**src/rtl/uart_frame_gen.sv**
```systemverilog
// Multi-character UART frame transmitter: start, LSB-first data, optional parity, 1/2 stop bits.
// Optional macro UART_FRAME_GEN_GAP_EN adds GAP_BITS idle bit times between characters.
module uart_frame_gen #(
   parameter int DATA_WIDTH = 8,
   parameter int MAX_BYTES  = 4
) (
   input  logic                               CLK,
   input  logic                               RST,
   input  logic [5:0]                         PRESCALE,
   input  logic                               PAR_EN,
   input  logic                               PAR_TYP,
   input  logic                               STOP2,
`ifdef UART_FRAME_GEN_GAP_EN
   input  logic [3:0]                         GAP_BITS,
`endif
   input  logic [DATA_WIDTH*MAX_BYTES-1:0]    FRAME_DATA,
   input  logic [$clog2(MAX_BYTES+1)-1:0]     FRAME_LEN,
   input  logic                               FRAME_VLD,
   output logic                               TX_OUT,
   output logic                               BUSY,
   output logic                               BYTE_DONE,
   output logic                               FRAME_DONE
);

   localparam int LW = $clog2(MAX_BYTES+1);
   localparam int BW = $clog2(DATA_WIDTH+1);

   typedef enum logic [2:0] {S_IDLE, S_START, S_DATA, S_PARITY, S_STOP, S_GAP} state_t;

   typedef struct packed {
      logic [5:0] ps;
      logic       par_en;
      logic       par_typ;
      logic       stop2;
   } cfg_t;

   state_t                            state_q, state_d;
   cfg_t                              cfg_q;
   logic [DATA_WIDTH*MAX_BYTES-1:0]   data_q;
   logic [DATA_WIDTH-1:0]             sh_q;
   logic [LW-1:0]                     bytes_left_q;
   logic [LW-1:0]                     len_cl;
   logic [5:0]                        cnt_q;
   logic [BW-1:0]                     bit_idx_q;
   logic                              stop_idx_q;

   logic accept, bit_end, last_bit, last_stop, last_byte, par_bit;
   logic gap_req, last_gap;
   logic tx_bit, byte_done, frame_done;

`ifdef UART_FRAME_GEN_GAP_EN
   logic [3:0] gap_q, gap_cnt_q;
   assign gap_req  = (gap_q != 4'd0);
   assign last_gap = (gap_cnt_q == gap_q - 4'd1);
`else
   assign gap_req  = 1'b0;
   assign last_gap = 1'b1;
`endif

   assign len_cl    = (FRAME_LEN > LW'(MAX_BYTES)) ? LW'(MAX_BYTES) : FRAME_LEN;
   assign accept    = FRAME_VLD && (state_q == S_IDLE) && (FRAME_LEN != '0);
   assign bit_end   = (cnt_q == cfg_q.ps - 6'd1);
   assign last_bit  = (bit_idx_q == BW'(DATA_WIDTH-1));
   assign last_stop = (stop_idx_q == cfg_q.stop2);
   assign last_byte = (bytes_left_q == LW'(1));
   // parity always covers the unshifted current character at the bottom of data_q
   assign par_bit   = (^data_q[DATA_WIDTH-1:0]) ^ cfg_q.par_typ;

   always_ff @(posedge CLK) begin
      if (RST) state_q <= S_IDLE;
      else     state_q <= state_d;
   end

   always_comb begin
      state_d    = state_q;
      tx_bit     = 1'b1;
      byte_done  = 1'b0;
      frame_done = 1'b0;
      unique case (state_q)
         S_IDLE: begin
            if (accept) state_d = S_START;
         end
         S_START: begin
            tx_bit = 1'b0;
            if (bit_end) state_d = S_DATA;
         end
         S_DATA: begin
            tx_bit = sh_q[0];
            if (bit_end && last_bit) state_d = cfg_q.par_en ? S_PARITY : S_STOP;
         end
         S_PARITY: begin
            tx_bit = par_bit;
            if (bit_end) state_d = S_STOP;
         end
         S_STOP: begin
            if (bit_end && last_stop) begin
               byte_done = 1'b1;
               if (last_byte) begin
                  frame_done = 1'b1;
                  state_d    = S_IDLE;
               end else begin
                  state_d = gap_req ? S_GAP : S_START;
               end
            end
         end
         S_GAP: begin
            if (bit_end && last_gap) state_d = S_START;
         end
         default: state_d = S_IDLE;
      endcase
   end

   always_ff @(posedge CLK) begin
      if (RST) begin
         cfg_q        <= '0;
         data_q       <= '0;
         sh_q         <= '0;
         bytes_left_q <= '0;
         cnt_q        <= '0;
         bit_idx_q    <= '0;
         stop_idx_q   <= 1'b0;
`ifdef UART_FRAME_GEN_GAP_EN
         gap_q        <= '0;
         gap_cnt_q    <= '0;
`endif
      end else begin
         if (accept) begin
            cfg_q.ps      <= (PRESCALE == 6'd0) ? 6'd1 : PRESCALE;
            cfg_q.par_en  <= PAR_EN;
            cfg_q.par_typ <= PAR_TYP;
            cfg_q.stop2   <= STOP2;
            data_q        <= FRAME_DATA;
            bytes_left_q  <= len_cl;
`ifdef UART_FRAME_GEN_GAP_EN
            gap_q         <= GAP_BITS;
            gap_cnt_q     <= '0;
`endif
         end

         // cnt_q paces every bit time, including gap bits
         if (state_q == S_IDLE || bit_end) cnt_q <= '0;
         else                              cnt_q <= cnt_q + 6'd1;

         if (state_q == S_START && bit_end) sh_q <= data_q[DATA_WIDTH-1:0];
         if (state_q == S_DATA && bit_end) begin
            sh_q      <= sh_q >> 1;
            bit_idx_q <= last_bit ? '0 : bit_idx_q + BW'(1);
         end

         if (state_q == S_STOP && bit_end) stop_idx_q <= last_stop ? 1'b0 : 1'b1;

         if (byte_done) begin
            data_q       <= data_q >> DATA_WIDTH;
            bytes_left_q <= bytes_left_q - LW'(1);
         end

`ifdef UART_FRAME_GEN_GAP_EN
         if (state_q == S_GAP && bit_end) gap_cnt_q <= last_gap ? '0 : gap_cnt_q + 4'd1;
`endif
      end
   end

   assign TX_OUT     = tx_bit;
   assign BUSY       = (state_q != S_IDLE);
   assign BYTE_DONE  = byte_done;
   assign FRAME_DONE = frame_done;

endmodule

```
**config.mk**
```make
export PLATFORM = asap7
export DESIGN_NAME = uart_frame_gen
export DESIGN_NICKNAME = d
export VERILOG_FILES = /design/src/rtl/uart_frame_gen.sv
export SDC_FILE = /design/constraint.sdc
export NUM_CORES = 1
export LEC_CHECK = 0
export BUFFER_PORTS_ARGS = -buffer_cell BUFx2_ASAP7_75t_R
export CAP_MARGIN = 20
export CORE_MARGIN = 1.5
export CORE_UTILIZATION = 47
export CORNER = TC
export DETAILED_ROUTE_END_ITERATION = 10
export GPL_TIMING_DRIVEN = 0
export PLACE_DENSITY = 0.71
export SLEW_MARGIN = 40
export SYNTH_ARGS = -nofsm -noshare
export SYNTH_HDL_FRONTEND = slang
export SYNTH_SLANG_ARGS = --single-unit
```
**constraint.sdc**
```tcl
# times in ps, capacitances in fF
create_clock -name CLK -period 345 [get_ports CLK]
set_clock_uncertainty 10 [all_clocks]
set_input_delay 17.25 -clock CLK [delete_from_list [all_inputs] [get_ports CLK]]
set_output_delay 17.25 -clock CLK [all_outputs]
set_load 5 [all_outputs]
```
==> metrics.txt, run 1 <==
# TYPE chip_impl_metric gauge
chip_impl_info{name="outcome",value="complete, but fails checks"} 1
chip_impl_info{name="violations",value="setup timing"} 1
chip_impl_metric{name="floorplan.initialDensity",unit="%"} 48.97
chip_impl_metric{name="maximum_number_of_pins_on_one_net_before_global_route_repair",unit=""} 12
chip_impl_metric{name="timing.reg2reg.worst_path_depth",unit=""} 11
chip_impl_metric{name="clockBufferDepth",unit=""} 2
chip_impl_metric{name="worst-endpoint-required",unit="ps"} 318
chip_impl_info{name="cts_root_buffer",value="BUFx2_ASAP7_75t_R"} 1
chip_impl_info{name="synthFlopType",value="DFFHQNx1_ASAP7_75t_R"} 1
chip_impl_metric{name="detail_route.vias_per_cell",unit=""} 6.652
chip_impl_metric{name="total_standard_cell_area_after_synthesis",unit="sq um"} 50.46
chip_impl_metric{name="globalRouteOverflowTotal",unit=""} 0
chip_impl_metric{name="worst_ep_arrival",unit="ps"} 400
chip_impl_metric{name="wl_per_cell",unit="um"} 1.736
chip_impl_metric{name="synth_top_cell_area_share",unit="%"} 38.14
chip_impl_info{name="cp-end-kind",value="primary output"} 1
chip_impl_metric{name="ant_diodes",unit=""} 0
chip_impl_metric{name="firstDrtPassIters",unit=""} 2
chip_impl_metric{name="peakVddDrop",unit="V"} 0.004906
chip_impl_metric{name="design.die.area",unit="sq um"} 178.5
chip_impl_metric{name="grt_first_pass_wirelength",unit="um"} 1760
chip_impl_metric{name="portBuffers",unit=""} 50
chip_impl_metric{name="violation_count_after_the_first_detailed_routing_iteration",unit=""} 54
chip_impl_metric{name="grt_util_all_layers",unit="%"} 7.480
chip_impl_metric{name="finalSetupViolations",unit=""} 48
chip_impl_metric{name="post-route-drc-count",unit=""} 0
chip_impl_metric{name="routed-via-count",unit=""} 4204
chip_impl_info{name="crit_reg_reg_endpoint",value="data_q[19]$_SDFFE_PP0P_"} 1
chip_impl_metric{name="clk_pin_slew_worst_paths",unit="ps"} 35
chip_impl_info{name="r2r-start",value="cnt_q[3]$_SDFF_PP0_"} 1
chip_impl_metric{name="timing.final.crit_share",unit="%"} 123.9
chip_impl_metric{name="route.m3.wl",unit="um"} 529
chip_impl_metric{name="p_per_area",unit="mW/mm^2"} 12980
chip_impl_metric{name="final.setup.tns",unit="ps"} -1616
chip_impl_metric{name="timing.hold.worst_path_depth",unit=""} 4
chip_impl_metric{name="gp_congestion",unit=""} 0.5145
chip_impl_metric{name="cts-htree-levels",unit=""} 3
chip_impl_metric{name="netlist-cell-type-count",unit=""} 33
chip_impl_metric{name="yosysWarnings",unit=""} 1
chip_impl_metric{name="dp_hpwl",unit="um"} 741.3
chip_impl_metric{name="detailroute.wirelength.m4",unit="um"} 80
chip_impl_info{name="yosys-top-cells-area",value="DFFHQNx1_ASAP7_75t_R, OA21x2_ASAP7_75t_R, AND3x1_ASAP7_75t_R, AO22x1_ASAP7_75t_R, OA211x2_ASAP7_75t_R"} 1
chip_impl_metric{name="wirelength",unit="um"} 1097
chip_impl_info{name="unrepaired_setup_endpoints_after_global_routing",value="yes"} 1
chip_impl_metric{name="max-slew-margin-rel",unit="%"} 77.34
chip_impl_metric{name="place_ws",unit="ps"} -32.38
chip_impl_info{name="hold_path.class",value="in -> reg"} 1
chip_impl_metric{name="drv_cap",unit=""} 0
chip_impl_metric{name="power.leakage",unit="nW"} 68.42
chip_impl_metric{name="grt_pass1_vias",unit=""} 3950
chip_impl_metric{name="drt.antenna.violating_nets",unit=""} 0
chip_impl_metric{name="tightestPinTransition",unit="ps"} 72.50
chip_impl_metric{name="r2r_setup_slack",unit="ps"} -53
chip_impl_metric{name="die_w",unit="um"} 13.36
chip_impl_metric{name="synth_sequential_area_ratio",unit="%"} 38.14
chip_impl_metric{name="maximum_achievable_frequency",unit="MHz"} 2339
chip_impl_metric{name="numCtsBuffers",unit=""} 9
chip_impl_metric{name="post-route-worst-setup-slack",unit="ps"} -82.58
chip_impl_metric{name="rows",unit=""} 37
chip_impl_metric{name="period_minus_slack",unit="ps"} 427.6
chip_impl_metric{name="timing.final.max_slew_violations",unit=""} 0
chip_impl_info{name="synth_top_cell_by_area",value="DFFHQNx1_ASAP7_75t_R"} 1
chip_impl_info{name="tritoncts",value="built"} 1
chip_impl_metric{name="drive_gt1_share",unit="%"} 56.99
chip_impl_metric{name="i_o_pins",unit=""} 51
chip_impl_metric{name="post_syn_area_per_cell",unit="sq um"} 0.1304
chip_impl_metric{name="syn_to_final_growth",unit="%"} 35.92
chip_impl_info{name="synthMostInstantiatedCell",value="DFFHQNx1_ASAP7_75t_R"} 1
chip_impl_info{name="min_to",value="cfg_q[0]$_SDFFE_PP0P_"} 1
chip_impl_metric{name="m2Wirelength",unit="um"} 440
chip_impl_metric{name="synth_seq_cells",unit=""} 66
chip_impl_metric{name="worst_skew_pair.late_latency",unit="ps"} 64
chip_impl_info{name="setup.worst_path.start_class",value="flip-flop"} 1
chip_impl_metric{name="cts_num_sinks",unit=""} 66
chip_impl_metric{name="die_y",unit="um"} 13.36
chip_impl_metric{name="synth_fp_nets",unit=""} 434
chip_impl_metric{name="ys_async_sr_fraction",unit="%"} 0
chip_impl_metric{name="netlist_instances",unit=""} 387
chip_impl_metric{name="finish.net_count",unit=""} 600
chip_impl_info{name="topRoutingLayerUsed",value="M5"} 1
chip_impl_info{name="synth_common_cells",value="DFFHQNx1_ASAP7_75t_R, INVx1_ASAP7_75t_R, OA21x2_ASAP7_75t_R"} 1
chip_impl_info{name="hold_start",value="STOP2"} 1
chip_impl_metric{name="floorplan.core_area",unit="sq um"} 103.0
chip_impl_info{name="setup.worst_path.class",value="reg -> out"} 1
chip_impl_metric{name="timing.critical_path.fanout_max",unit=""} 5
chip_impl_metric{name="timing.final.hold_violations",unit=""} 0
[final cells by class]
class	count	area (sq um)
buffer	26	2.581
clock buffer	15	1.939
clock inverter	1	0.07290
fill	517	34.45
inverter	47	2.070
multi-input combinational	249	27.79
sequential	66	19.25
tap	74	2.158
timing repair buffer	154	12.73
[where the power goes]
part           switching (mW)  internal [mW]  total, mW
sequential             0.0232          0.296      0.320
combinational           0.183          0.202      0.386
clock                  0.0824          0.102      0.185
total                   0.289          0.601      0.890
[worst max-delay path by stage]
stage,end,depth (start not counted),slack (ps),from
after floorplan,bytes_left_q[2]$_SDFFE_PP0P_,9,-9,cfg_q[6]$_SDFFE_PP0P_
after global placement,FRAME_DONE,8,-32,cfg_q[6]$_SDFFE_PP0P_
after detailed placement,FRAME_DONE,8,-32,cfg_q[6]$_SDFFE_PP0P_
after CTS,FRAME_DONE,8,-88,cfg_q[6]$_SDFFE_PP0P_
after global routing,FRAME_DONE,8,-98,cnt_q[3]$_SDFF_PP0_
final,FRAME_DONE,8,-83,cnt_q[3]$_SDFF_PP0_
[routing by layer]
layer	global-route usage (%)	up-vias
M6	0	0
M2	16.63	2279
M1	-	1688
M4	2.085	41
M7	0	-
M3	14.95	196
M5	2.735	0
[state kept, by name, summed over array words and instances (netlist names)]
name / flops
data_q: 32
cfg_q: 9
sh_q: 8
cnt_q: 6
bit_idx_q: 4
bytes_left_q: 3
state_q: 3
stop_idx_q: 1
[per-stage QoR]
stage	hold WS (ps)	instance area [sq um]	power [mW]	std cells	util, %
2_1_floorplan	24.66	50.62	0.6174	387	-
3_3_place_gp	43.21	56.42	0.6605	511	54.76
3_5_place_dp	43.54	56.42	0.6639	511	54.76
4_1_cts	0.03611	67.78	0.8836	626	65.78
5_1_grt	1.149	68.58	0.9183	632	66.56
6_report	5.752	68.58	0.8902	632	66.56
[critical path, cell delays in order, from the launching register on]
cell                  delay (ps)
DFFHQNx1_ASAP7_75t_R          74
XOR2x2_ASAP7_75t_R            43
AND5x1_ASAP7_75t_R            47
NOR3x1_ASAP7_75t_R            22
OR5x1_ASAP7_75t_R             57
INVx2_ASAP7_75t_R             15
BUFx6f_ASAP7_75t_R            18
AND4x2_ASAP7_75t_R            37
BUFx6f_ASAP7_75t_R            21
[layout by cell type (no fill, tap or decap), types with 2 or more instances in the layout]
master	n
AO22x2_ASAP7_75t_R	17
NOR3x1_ASAP7_75t_R	5
AND3x1_ASAP7_75t_R	36
BUFx4f_ASAP7_75t_R	2
NAND2x1_ASAP7_75t_R	10
AO21x1_ASAP7_75t_R	8
NAND3x1_ASAP7_75t_R	3
BUFx3_ASAP7_75t_R	19
DFFHQNx1_ASAP7_75t_R	66
OAI22x1_ASAP7_75t_R	7
AND4x2_ASAP7_75t_R	2
XOR2x2_ASAP7_75t_R	7
BUFx10_ASAP7_75t_R	3
BUFx2_ASAP7_75t_R	155
OAI21x1_ASAP7_75t_R	4
AND2x2_ASAP7_75t_R	7
AO22x1_ASAP7_75t_R	7
BUFx6f_ASAP7_75t_R	8
AOI21x1_ASAP7_75t_R	5
INVx1_ASAP7_75t_R	46
BUFx12f_ASAP7_75t_R	7
NAND2x2_ASAP7_75t_R	3
OR3x1_ASAP7_75t_R	14
OA21x2_ASAP7_75t_R	38
OR5x1_ASAP7_75t_R	2
OR2x2_ASAP7_75t_R	14
AND5x1_ASAP7_75t_R	4
OR4x1_ASAP7_75t_R	4
OA211x2_ASAP7_75t_R	20
NOR2x1_ASAP7_75t_R	12
XNOR2x2_ASAP7_75t_R	10
AND4x1_ASAP7_75t_R	4
[cells by family (layout without fill, tap and decap cells)]
group / Yosys count / count (layout) / share of synthesized area (%)
compound gates: 110 / 110 / 25.43
xor+xnor: 18 / 18 / 5.750
buf+inv: 73 / 243 / 7.946
flops: 66 / 66 / 38.14
simple gates: 120 / 121 / 22.74
[timing repair]
action	4_1_cts	5_1_grt
gates resized for setup	48	7
hold buffers	77	3
setup endpoints to repair	51	51
hold endpoints to repair	51	3
pin swaps	28	23
setup buffers	20	3
cloned	2	1
No activity file was read; power rests on OpenSTA's default activity.
==> inputs of run 2 (changes only) <==
--- a/config.mk
+++ b/config.mk
@@ -5,14 +5,18 @@
 export SDC_FILE = /design/constraint.sdc
 export NUM_CORES = 1
 export LEC_CHECK = 0
+export ABC_AREA = 1
 export BUFFER_PORTS_ARGS = -buffer_cell BUFx2_ASAP7_75t_R
 export CAP_MARGIN = 20
+export CELL_PAD_IN_SITES_DETAIL_PLACEMENT = 0
+export CELL_PAD_IN_SITES_GLOBAL_PLACEMENT = 2
 export CORE_MARGIN = 1.5
-export CORE_UTILIZATION = 47
+export CORE_UTILIZATION = 35
 export CORNER = TC
+export CTS_CLUSTER_DIAMETER = 40
 export DETAILED_ROUTE_END_ITERATION = 10
 export GPL_TIMING_DRIVEN = 0
-export PLACE_DENSITY = 0.71
+export PLACE_DENSITY_LB_ADDON = 0.1
 export SLEW_MARGIN = 40
 export SYNTH_ARGS = -nofsm -noshare
 export SYNTH_HDL_FRONTEND = slang
==> run 2 against run 1 <==
Against the previous run: the run still ends with setup timing unresolved; synthesized area increased by 16%; hold slack better by 1.2 ps; cell count up 19%; critical path type unchanged; routed wire length is 19% higher; via count increased by 5.5%; first-iteration DRC count down 15%; fmax increased by 12%; final area increased by 15%; combinational power increased by 28%.
==> metrics.txt, run 2 <==
# TYPE chip_impl_metric gauge
chip_impl_metric{name="max-slew-margin-rel",unit="%"} 78.73
chip_impl_metric{name="peakVddDrop",unit="V"} 0.003235
chip_impl_info{name="outcome",value="complete, but fails checks"} 1
chip_impl_metric{name="layout.core_utilization",unit="%"} 48.31
chip_impl_metric{name="clockBufferDepth",unit=""} 2
chip_impl_info{name="yosys-top-cells-area",value="DFFHQNx1_ASAP7_75t_R, AOI21x1_ASAP7_75t_R, AND3x1_ASAP7_75t_R, NAND2x1_ASAP7_75t_R, INVx1_ASAP7_75t_R"} 1
chip_impl_metric{name="floorplan.initialDensity",unit="%"} 35.71
chip_impl_metric{name="grt_util_all_layers",unit="%"} 6.417
chip_impl_metric{name="net-switching-power",unit="uW"} 376.5
chip_impl_metric{name="timing.critical_path.fanout_max",unit=""} 7
chip_impl_metric{name="sw_frac_of_total",unit="%"} 38.45
chip_impl_info{name="crit_path_top_delay_cell",value="DFFHQNx1_ASAP7_75t_R"} 1
chip_impl_metric{name="post-route-drc-count",unit=""} 0
chip_impl_metric{name="synth_top_cell_area_share",unit="%"} 32.91
chip_impl_info{name="most_common_cell_after_layout_fill_and_taps_aside",value="BUFx2_ASAP7_75t_R"} 1
chip_impl_metric{name="p_per_area",unit="mW/mm^2"} 12380
chip_impl_info{name="tritoncts",value="built"} 1
chip_impl_metric{name="i_o_pins",unit=""} 51
chip_impl_metric{name="die_w",unit="um"} 15.93
chip_impl_metric{name="maximum_number_of_pins_on_one_net_before_global_route_repair",unit=""} 11
chip_impl_info{name="setup.worst_path.start_class",value="flip-flop"} 1
chip_impl_metric{name="synth_seq_cells",unit=""} 66
chip_impl_info{name="registers.top_by_ff_count",value="data_q"} 1
chip_impl_metric{name="portBuffers",unit=""} 50
chip_impl_metric{name="cts_num_sinks",unit=""} 66
chip_impl_metric{name="post-route-worst-setup-slack",unit="ps"} -36.80
chip_impl_metric{name="detail_route.vias_per_cell",unit=""} 5.915
chip_impl_metric{name="seqPwrFrac",unit="%"} 31.3
chip_impl_info{name="setup.worst_path.class",value="reg -> out"} 1
chip_impl_info{name="cp-end-kind",value="primary output"} 1
chip_impl_metric{name="total_standard_cell_area_after_synthesis",unit="sq um"} 58.48
chip_impl_metric{name="r2r_setup_slack",unit="ps"} -19
chip_impl_metric{name="clk_pin_slew_worst_paths",unit="ps"} 23
chip_impl_metric{name="placedCellCount",unit=""} 620
chip_impl_metric{name="netlist-cell-type-count",unit=""} 31
chip_impl_info{name="unrepaired_setup_endpoints_after_global_routing",value="yes"} 1
chip_impl_metric{name="worst-endpoint-required",unit="ps"} 318
chip_impl_metric{name="ant_diodes",unit=""} 0
chip_impl_info{name="synth_common_cells",value="INVx1_ASAP7_75t_R, AOI21x1_ASAP7_75t_R, DFFHQNx1_ASAP7_75t_R"} 1
chip_impl_metric{name="final.setup.tns",unit="ps"} -346.2
chip_impl_metric{name="design.die.area",unit="sq um"} 253.6
chip_impl_metric{name="numCtsBuffers",unit=""} 9
chip_impl_metric{name="timing.final.crit_share",unit="%"} 110.7
chip_impl_metric{name="wl_per_cell",unit="um"} 1.736
chip_impl_metric{name="final_cell_count_no_fill",unit=""} 750
chip_impl_metric{name="tightestPinTransition",unit="ps"} 68.06
chip_impl_metric{name="violation_count_after_the_first_detailed_routing_iteration",unit=""} 46
chip_impl_metric{name="timing.final.max_slew_violations",unit=""} 0
chip_impl_metric{name="drive_gt1_share",unit="%"} 46.80
chip_impl_metric{name="power_frac_comb",unit="%"} 50.5
chip_impl_metric{name="maximum_achievable_frequency",unit="MHz"} 2619
chip_impl_metric{name="globalRouteOverflowTotal",unit=""} 0
chip_impl_info{name="synth_top_cell_by_area",value="DFFHQNx1_ASAP7_75t_R"} 1
chip_impl_metric{name="synth_fp_nets",unit=""} 523
chip_impl_metric{name="cts-htree-levels",unit=""} 3
chip_impl_info{name="layout.cells.most_common_list",value="BUFx2_ASAP7_75t_R, INVx1_ASAP7_75t_R, AOI21x1_ASAP7_75t_R, DFFHQNx1_ASAP7_75t_R, AND3x1_ASAP7_75t_R"} 1
chip_impl_info{name="synthMostInstantiatedCell",value="INVx1_ASAP7_75t_R"} 1
chip_impl_metric{name="worst_skew_pair.late_latency",unit="ps"} 63
chip_impl_info{name="violations",value="setup timing"} 1
chip_impl_metric{name="power.leakage",unit="nW"} 75.40
chip_impl_info{name="hold_path.class",value="in -> reg"} 1
chip_impl_metric{name="finish.net_count",unit=""} 699
chip_impl_info{name="path_cells",value="BUFx6f > NAND2x2 > NOR2x2 > AOI21x1 > NAND2x2 > INVx3 > NOR2x2 > NAND2x2 > NOR2x2 > NAND2x2 > BUFx6f > NOR2x2 > BUFx6f"} 1
chip_impl_metric{name="grt_first_pass_wirelength",unit="um"} 2051
chip_impl_info{name="synthFlopType",value="DFFHQNx1_ASAP7_75t_R"} 1
chip_impl_metric{name="period_minus_slack",unit="ps"} 381.8
chip_impl_metric{name="worst_ep_arrival",unit="ps"} 355
chip_impl_metric{name="firstDrtPassIters",unit=""} 3
chip_impl_metric{name="drv_cap",unit=""} 0
chip_impl_info{name="reg.largest.list",value="data_q x32, cfg_q x9, sh_q x8"} 1
chip_impl_metric{name="floorplan.core_area",unit="sq um"} 163.8
chip_impl_metric{name="largest_register_ffs",unit=""} 32
chip_impl_metric{name="routed-via-count",unit=""} 4436
chip_impl_metric{name="internal_pwr_total",unit="uW"} 602.6
chip_impl_metric{name="syn_to_final_growth",unit="%"} 35.30
chip_impl_metric{name="grt_pass1_vias",unit=""} 4470
chip_impl_metric{name="yosysWarnings",unit=""} 1
chip_impl_metric{name="ys_async_sr_fraction",unit="%"} 0
chip_impl_metric{name="finalSetupViolations",unit=""} 33
chip_impl_metric{name="timing.final.hold_violations",unit=""} 0
chip_impl_metric{name="drt.antenna.violating_nets",unit=""} 0
chip_impl_metric{name="dp_hpwl",unit="um"} 958.7
chip_impl_info{name="cts_root_buffer",value="BUFx4_ASAP7_75t_R"} 1
chip_impl_metric{name="netlist_instances",unit=""} 476
chip_impl_metric{name="wirelength",unit="um"} 1302
chip_impl_metric{name="gp_congestion",unit=""} 0.5305
chip_impl_metric{name="cp_slowest_stage_delay",unit="ps"} 55
chip_impl_metric{name="die_y",unit="um"} 15.93
chip_impl_metric{name="synth_sequential_area_ratio",unit="%"} 32.91
chip_impl_metric{name="post_syn_area_per_cell",unit="sq um"} 0.1229
chip_impl_metric{name="rows",unit=""} 47
chip_impl_metric{name="pwr-share-clk",unit="%"} 18.2
[run 2: cell types whose count changed in the layout (fill, tap and decap cells not counted), moves of 13 or more]
cell	previous run	this run
OA21x2_ASAP7_75t_R	38	16
AO22x2_ASAP7_75t_R	17	0
INVx1_ASAP7_75t_R	46	67
NOR2x1_ASAP7_75t_R	12	25
NAND2x1_ASAP7_75t_R	10	24
AOI21x1_ASAP7_75t_R	5	67
OA211x2_ASAP7_75t_R	20	4
NAND2x2_ASAP7_75t_R	3	36
AND3x1_ASAP7_75t_R	36	50
[run 2: worst paths after layout]
kind | from | end | cells past startpoint
min | RST | bit_idx_q[3]$_SDFFE_PP0P_ | 5
max reg2reg | cfg_q[4]$_SDFFE_PP0P_ | data_q[20]$_SDFFE_PP0P_ | 15
max | cfg_q[4]$_SDFFE_PP0P_ | FRAME_DONE | 13
min reg2reg | bit_idx_q[3]$_SDFFE_PP0P_ | bit_idx_q[3]$_SDFFE_PP0P_ | 1
[run 2: logic make-up after synthesis]
kind of cell | share of synthesized area (%)
flip-flops | 32.91
AND/OR/NAND/NOR | 28.47
XOR/XNOR | 4.662
buffers and inverters | 9.549
AO/OA/AOI/OAI | 24.41
[run 2: power groups by stage]
stage	clock (mW)	sequential, mW	combinational [mW]
after global routing	0.188	0.308	0.519
final	0.178	0.306	0.495
after global placement	0	0.317	0.421
after floorplan	0	0.314	0.372
after CTS	0.181	0.306	0.478
after detailed placement	0	0.317	0.423
[run 2: final cells by class]
type / instances / area (sq um)
tap: 94 / 2.741
clock buffer: 15 / 1.837
fill: 953 / 84.65
sequential: 66 / 19.25
inverter: 73 / 3.324
buffer: 25 / 2.931
timing repair buffer: 165 / 13.81
multi-input combinational: 312 / 35.24
[run 2: through the flow]
step / hold WS, ps / worst slack (ps) / cell area (sq um) / total power, mW
global route: 3.509 / -53.28 / 79.13 / 1.015
global placement: 42.73 / -45.07 / 65.13 / 0.7383
CTS: 5.134 / -43.37 / 76.55 / 0.9655
floorplan: 21.38 / -19.05 / 58.74 / 0.6858
detailed placement: 42.84 / -45.21 / 65.13 / 0.7403
finish: 6.964 / -36.80 / 79.13 / 0.9792
[run 2: worst max-delay path, delay by kind of cell (launching register included)]
kind | cells | cell delay (ps)
AO/OA/AOI/OAI | 1 | 26
AND/OR/NAND/NOR | 8 | 126
flip-flops | 1 | 55
buffers and inverters | 4 | 80
[run 2: what timing repair did]
item | 4_1_cts | 5_1_grt
pin swaps | 11 | 38
gates resized for setup | 45 | 30
cloned | 3 | 2
setup endpoints to repair | 48 | 52
setup buffers | 16 | 19
hold buffers | 80 | 0
hold endpoints to repair | 46 | 0
[run 2: metal layers]
layer  share of wire (%)  wire [um]  GRT usage [%]  up-vias
M1                     -          -              -     1889
M2                    43        556          14.03     2388
M3                    49        642          12.99      119
M4                   4.1         53          1.634       40
M5                   3.8         49          2.539        0
M6                     0          0              0        0
M7                     0          0              0        -
==> inputs of run 3 (changes only) <==
--- a/config.mk
+++ b/config.mk
@@ -6,15 +6,15 @@
 export NUM_CORES = 1
 export LEC_CHECK = 0
 export ABC_AREA = 1
-export BUFFER_PORTS_ARGS = -buffer_cell BUFx2_ASAP7_75t_R
 export CAP_MARGIN = 20
 export CELL_PAD_IN_SITES_DETAIL_PLACEMENT = 0
 export CELL_PAD_IN_SITES_GLOBAL_PLACEMENT = 2
 export CORE_MARGIN = 1.5
-export CORE_UTILIZATION = 35
+export CORE_UTILIZATION = 37
 export CORNER = TC
 export CTS_CLUSTER_DIAMETER = 40
 export DETAILED_ROUTE_END_ITERATION = 10
+export DONT_BUFFER_PORTS = 1
 export GPL_TIMING_DRIVEN = 0
 export PLACE_DENSITY_LB_ADDON = 0.1
 export SLEW_MARGIN = 40
==> run 3 against run 2 <==
Against the previous run: the flow still finishes with violations (setup timing); hold slack got worse by 2.8 ps; largest cell class unchanged; critical endpoint unchanged; worst setup slack improved by 17 ps; count of clock-buffer cells in the layout unchanged; via count is 1.2% lower; first-iteration DRC count rose by 85%; global-route usage grew 0.34 points; clock power is 17% higher; cell count fell by 1.7%; register-to-register slack better by 4 ps; die area down 4.4%; critical path depth decreased by 2.
==> metrics.txt, run 3 (synthesis results as in run 2) <==
# TYPE chip_impl_metric gauge
chip_impl_info{name="outcome",value="complete, but fails checks"} 1
chip_impl_info{name="violations",value="setup timing"} 1
chip_impl_metric{name="clockBufferDepth",unit=""} 2
chip_impl_info{name="setup.worst_path.class",value="reg -> out"} 1
chip_impl_metric{name="post-route-drc-count",unit=""} 0
chip_impl_metric{name="routed-via-count",unit=""} 4383
chip_impl_info{name="hold_path.class",value="in -> reg"} 1
chip_impl_metric{name="placedCellCount",unit=""} 568
chip_impl_metric{name="design.die.area",unit="sq um"} 242.5
chip_impl_info{name="r2r-start",value="cfg_q[3]$_SDFFE_PP0P_"} 1
chip_impl_metric{name="syn_to_final_growth",unit="%"} 32.51
chip_impl_metric{name="violation_count_after_the_first_detailed_routing_iteration",unit=""} 85
chip_impl_metric{name="wirelength",unit="um"} 1296
chip_impl_metric{name="timing.final.hold_violations",unit=""} 0
chip_impl_metric{name="tightestPinTransition",unit="ps"} 81.95
chip_impl_metric{name="grt_first_pass_wirelength",unit="um"} 2097
chip_impl_info{name="cp-end-kind",value="primary output"} 1
chip_impl_metric{name="cts-htree-levels",unit=""} 3
chip_impl_metric{name="m2Wirelength",unit="um"} 528
chip_impl_info{name="crit_reg_reg_endpoint",value="bytes_left_q[2]$_SDFFE_PP0P_"} 1
chip_impl_info{name="hold_start",value="PRESCALE[3]"} 1
chip_impl_metric{name="layout.core_utilization",unit="%"} 49.80
chip_impl_metric{name="ant_diodes",unit=""} 0
chip_impl_metric{name="route.m3.wl",unit="um"} 659
chip_impl_metric{name="final_cell_count_no_fill",unit=""} 737
chip_impl_metric{name="timing.critical_path.fanout_max",unit=""} 6
chip_impl_info{name="setup.worst_path.start_class",value="flip-flop"} 1
chip_impl_metric{name="period_minus_slack",unit="ps"} 364.3
chip_impl_info{name="registers.top_by_ff_count",value="data_q"} 1
chip_impl_metric{name="timing.final.max_slew_violations",unit=""} 0
chip_impl_metric{name="wl_per_cell",unit="um"} 1.758
chip_impl_metric{name="worst-endpoint-required",unit="ps"} 318
chip_impl_info{name="layout.cells.most_common_list",value="BUFx2_ASAP7_75t_R, INVx1_ASAP7_75t_R, AOI21x1_ASAP7_75t_R, DFFHQNx1_ASAP7_75t_R, AND3x1_ASAP7_75t_R"} 1
chip_impl_metric{name="timing.hold.worst_path_depth",unit=""} 5
chip_impl_metric{name="power.total",unit="mW"} 1.024
chip_impl_metric{name="finish.net_count",unit=""} 687
chip_impl_metric{name="cts_num_sinks",unit=""} 66
chip_impl_metric{name="dp_hpwl",unit="um"} 931.4
chip_impl_metric{name="detail_route.vias_per_cell",unit=""} 5.947
chip_impl_metric{name="globalRouteOverflowTotal",unit=""} 0
chip_impl_metric{name="largest_register_ffs",unit=""} 32
chip_impl_metric{name="maximum_number_of_pins_on_one_net_before_global_route_repair",unit=""} 18
chip_impl_metric{name="final.fill_count",unit=""} 832
chip_impl_metric{name="maximum_achievable_frequency",unit="MHz"} 2745
chip_impl_metric{name="finalSetupViolations",unit=""} 22
chip_impl_info{name="unrepaired_setup_endpoints_after_global_routing",value="yes"} 1
chip_impl_metric{name="drive_gt1_share",unit="%"} 44.65
chip_impl_info{name="tritoncts",value="built"} 1
chip_impl_info{name="min_to",value="cfg_q[3]$_SDFFE_PP0P_"} 1
chip_impl_info{name="reg.largest.list",value="data_q x32, cfg_q x9, sh_q x8"} 1
chip_impl_metric{name="timing.reg2reg.worst_path_depth",unit=""} 14
chip_impl_metric{name="drt.antenna.violating_nets",unit=""} 0
chip_impl_metric{name="final.setup.tns",unit="ps"} -237.2
chip_impl_metric{name="i_o_pins",unit=""} 51
chip_impl_metric{name="clk_pin_slew_worst_paths",unit="ps"} 23
chip_impl_metric{name="firstDrtPassIters",unit=""} 4
chip_impl_info{name="cts_root_buffer",value="BUFx4_ASAP7_75t_R"} 1
chip_impl_metric{name="holdWs",unit="ps"} 4.137
chip_impl_metric{name="worst_skew_pair.late_latency",unit="ps"} 64
chip_impl_metric{name="rows",unit=""} 46
chip_impl_metric{name="drv_cap",unit=""} 0
chip_impl_metric{name="grt_pass1_vias",unit=""} 4401
chip_impl_metric{name="numCtsBuffers",unit=""} 9
chip_impl_metric{name="detailroute.wirelength.m4",unit="um"} 68
chip_impl_metric{name="grt_util_all_layers",unit="%"} 6.754
chip_impl_metric{name="max-slew-margin-rel",unit="%"} 74.39
chip_impl_metric{name="timing.final.crit_share",unit="%"} 105.6
chip_impl_metric{name="power.leakage",unit="nW"} 72.74
chip_impl_metric{name="p_per_area",unit="mW/mm^2"} 13210
chip_impl_metric{name="die_y",unit="um"} 15.57
chip_impl_metric{name="worst_ep_arrival",unit="ps"} 337
chip_impl_metric{name="peakVddDrop",unit="V"} 0.003019
chip_impl_metric{name="r2r_setup_slack",unit="ps"} -15
chip_impl_metric{name="post-route-worst-setup-slack",unit="ps"} -19.32
chip_impl_metric{name="floorplan.initialDensity",unit="%"} 37.58
chip_impl_metric{name="die_w",unit="um"} 15.57
chip_impl_metric{name="gp_congestion",unit=""} 0.5422
chip_impl_info{name="most_common_cell_after_layout_fill_and_taps_aside",value="BUFx2_ASAP7_75t_R"} 1
chip_impl_metric{name="portBuffers",unit=""} 0
chip_impl_metric{name="floorplan.core_area",unit="sq um"} 155.6
[run 3: cell type report]
type / instances / area [sq um] / area share, %
Tap cell: 92 / 2.683 / 3.462
Buffer: 23 / 2.435 / 3.142
Inverter: 73 / 3.310 / 4.271
Clock buffer: 15 / 2.202 / 2.841
Clock inverter: 1 / 0.07290 / 0.09407
Sequential cell: 66 / 19.25 / 24.84
Timing Repair Buffer: 155 / 12.67 / 16.35
Multi-Input combinational cell: 312 / 34.88 / 45.00
[run 3: stage by stage]
step	area, sq um	worst slack [ps]
2_1_floorplan	58.74	-19.05
3_3_place_gp	61.43	-44.23
3_5_place_dp	61.43	-47.55
4_1_cts	76.01	-27.18
5_1_grt	77.49	-37.40
6_report	77.49	-19.32
[run 3: worst max path at each step]
stage	from	end	slack, ps
4_1_cts	cfg_q[5]$_SDFFE_PP0P_	FRAME_DONE	-27
5_1_grt	cfg_q[5]$_SDFFE_PP0P_	FRAME_DONE	-37
3_3_place_gp	cfg_q[5]$_SDFFE_PP0P_	data_q[20]$_SDFFE_PP0P_	-44
6_report	cfg_q[3]$_SDFFE_PP0P_	FRAME_DONE	-19
3_5_place_dp	cfg_q[5]$_SDFFE_PP0P_	data_q[20]$_SDFFE_PP0P_	-48
2_1_floorplan	cfg_q[5]$_SDFFE_PP0P_	bytes_left_q[1]$_SDFFE_PP0P_	-19
[run 3: repair_timing]
action | in CTS | in global routing
hold buffers | 122 | 3
gates resized for setup | 27 | 22
gates cloned | 3 | 1
setup buffers | 22 | 8
pin swaps | 13 | 25
endpoints found under the hold margin | 58 | 3
setup endpoints to repair | 48 | 48
[run 3: report_power, final]
part           switching, mW  internal (mW)
clock                 0.0852          0.123
sequential            0.0227          0.283
combinational          0.273          0.236
total                  0.381          0.643
[run 3: critical path, cell delays in order (launching register included)]
cell,delay (ps)
DFFHQNx1_ASAP7_75t_R,55
BUFx6f_ASAP7_75t_R,25
AND2x2_ASAP7_75t_R,25
NAND2x2_ASAP7_75t_R,14
NAND2x2_ASAP7_75t_R,10
XOR2x2_ASAP7_75t_R,37
NOR2x2_ASAP7_75t_R,14
NAND2x2_ASAP7_75t_R,17
NOR2x2_ASAP7_75t_R,15
NAND2x2_ASAP7_75t_R,20
BUFx6f_ASAP7_75t_R,22
NOR2x2_ASAP7_75t_R,16
[run 3: metal layers]
layer / track usage [%] / part of all wire, % / vias up
M1: - / - / 1866
M2: 14.01 / 41 / 2343
M3: 14.13 / 51 / 133
M4: 2.431 / 5.2 / 41
M5: 2.084 / 3.1 / 0
M6: 0 / 0 / 0
M7: 0 / 0 / -
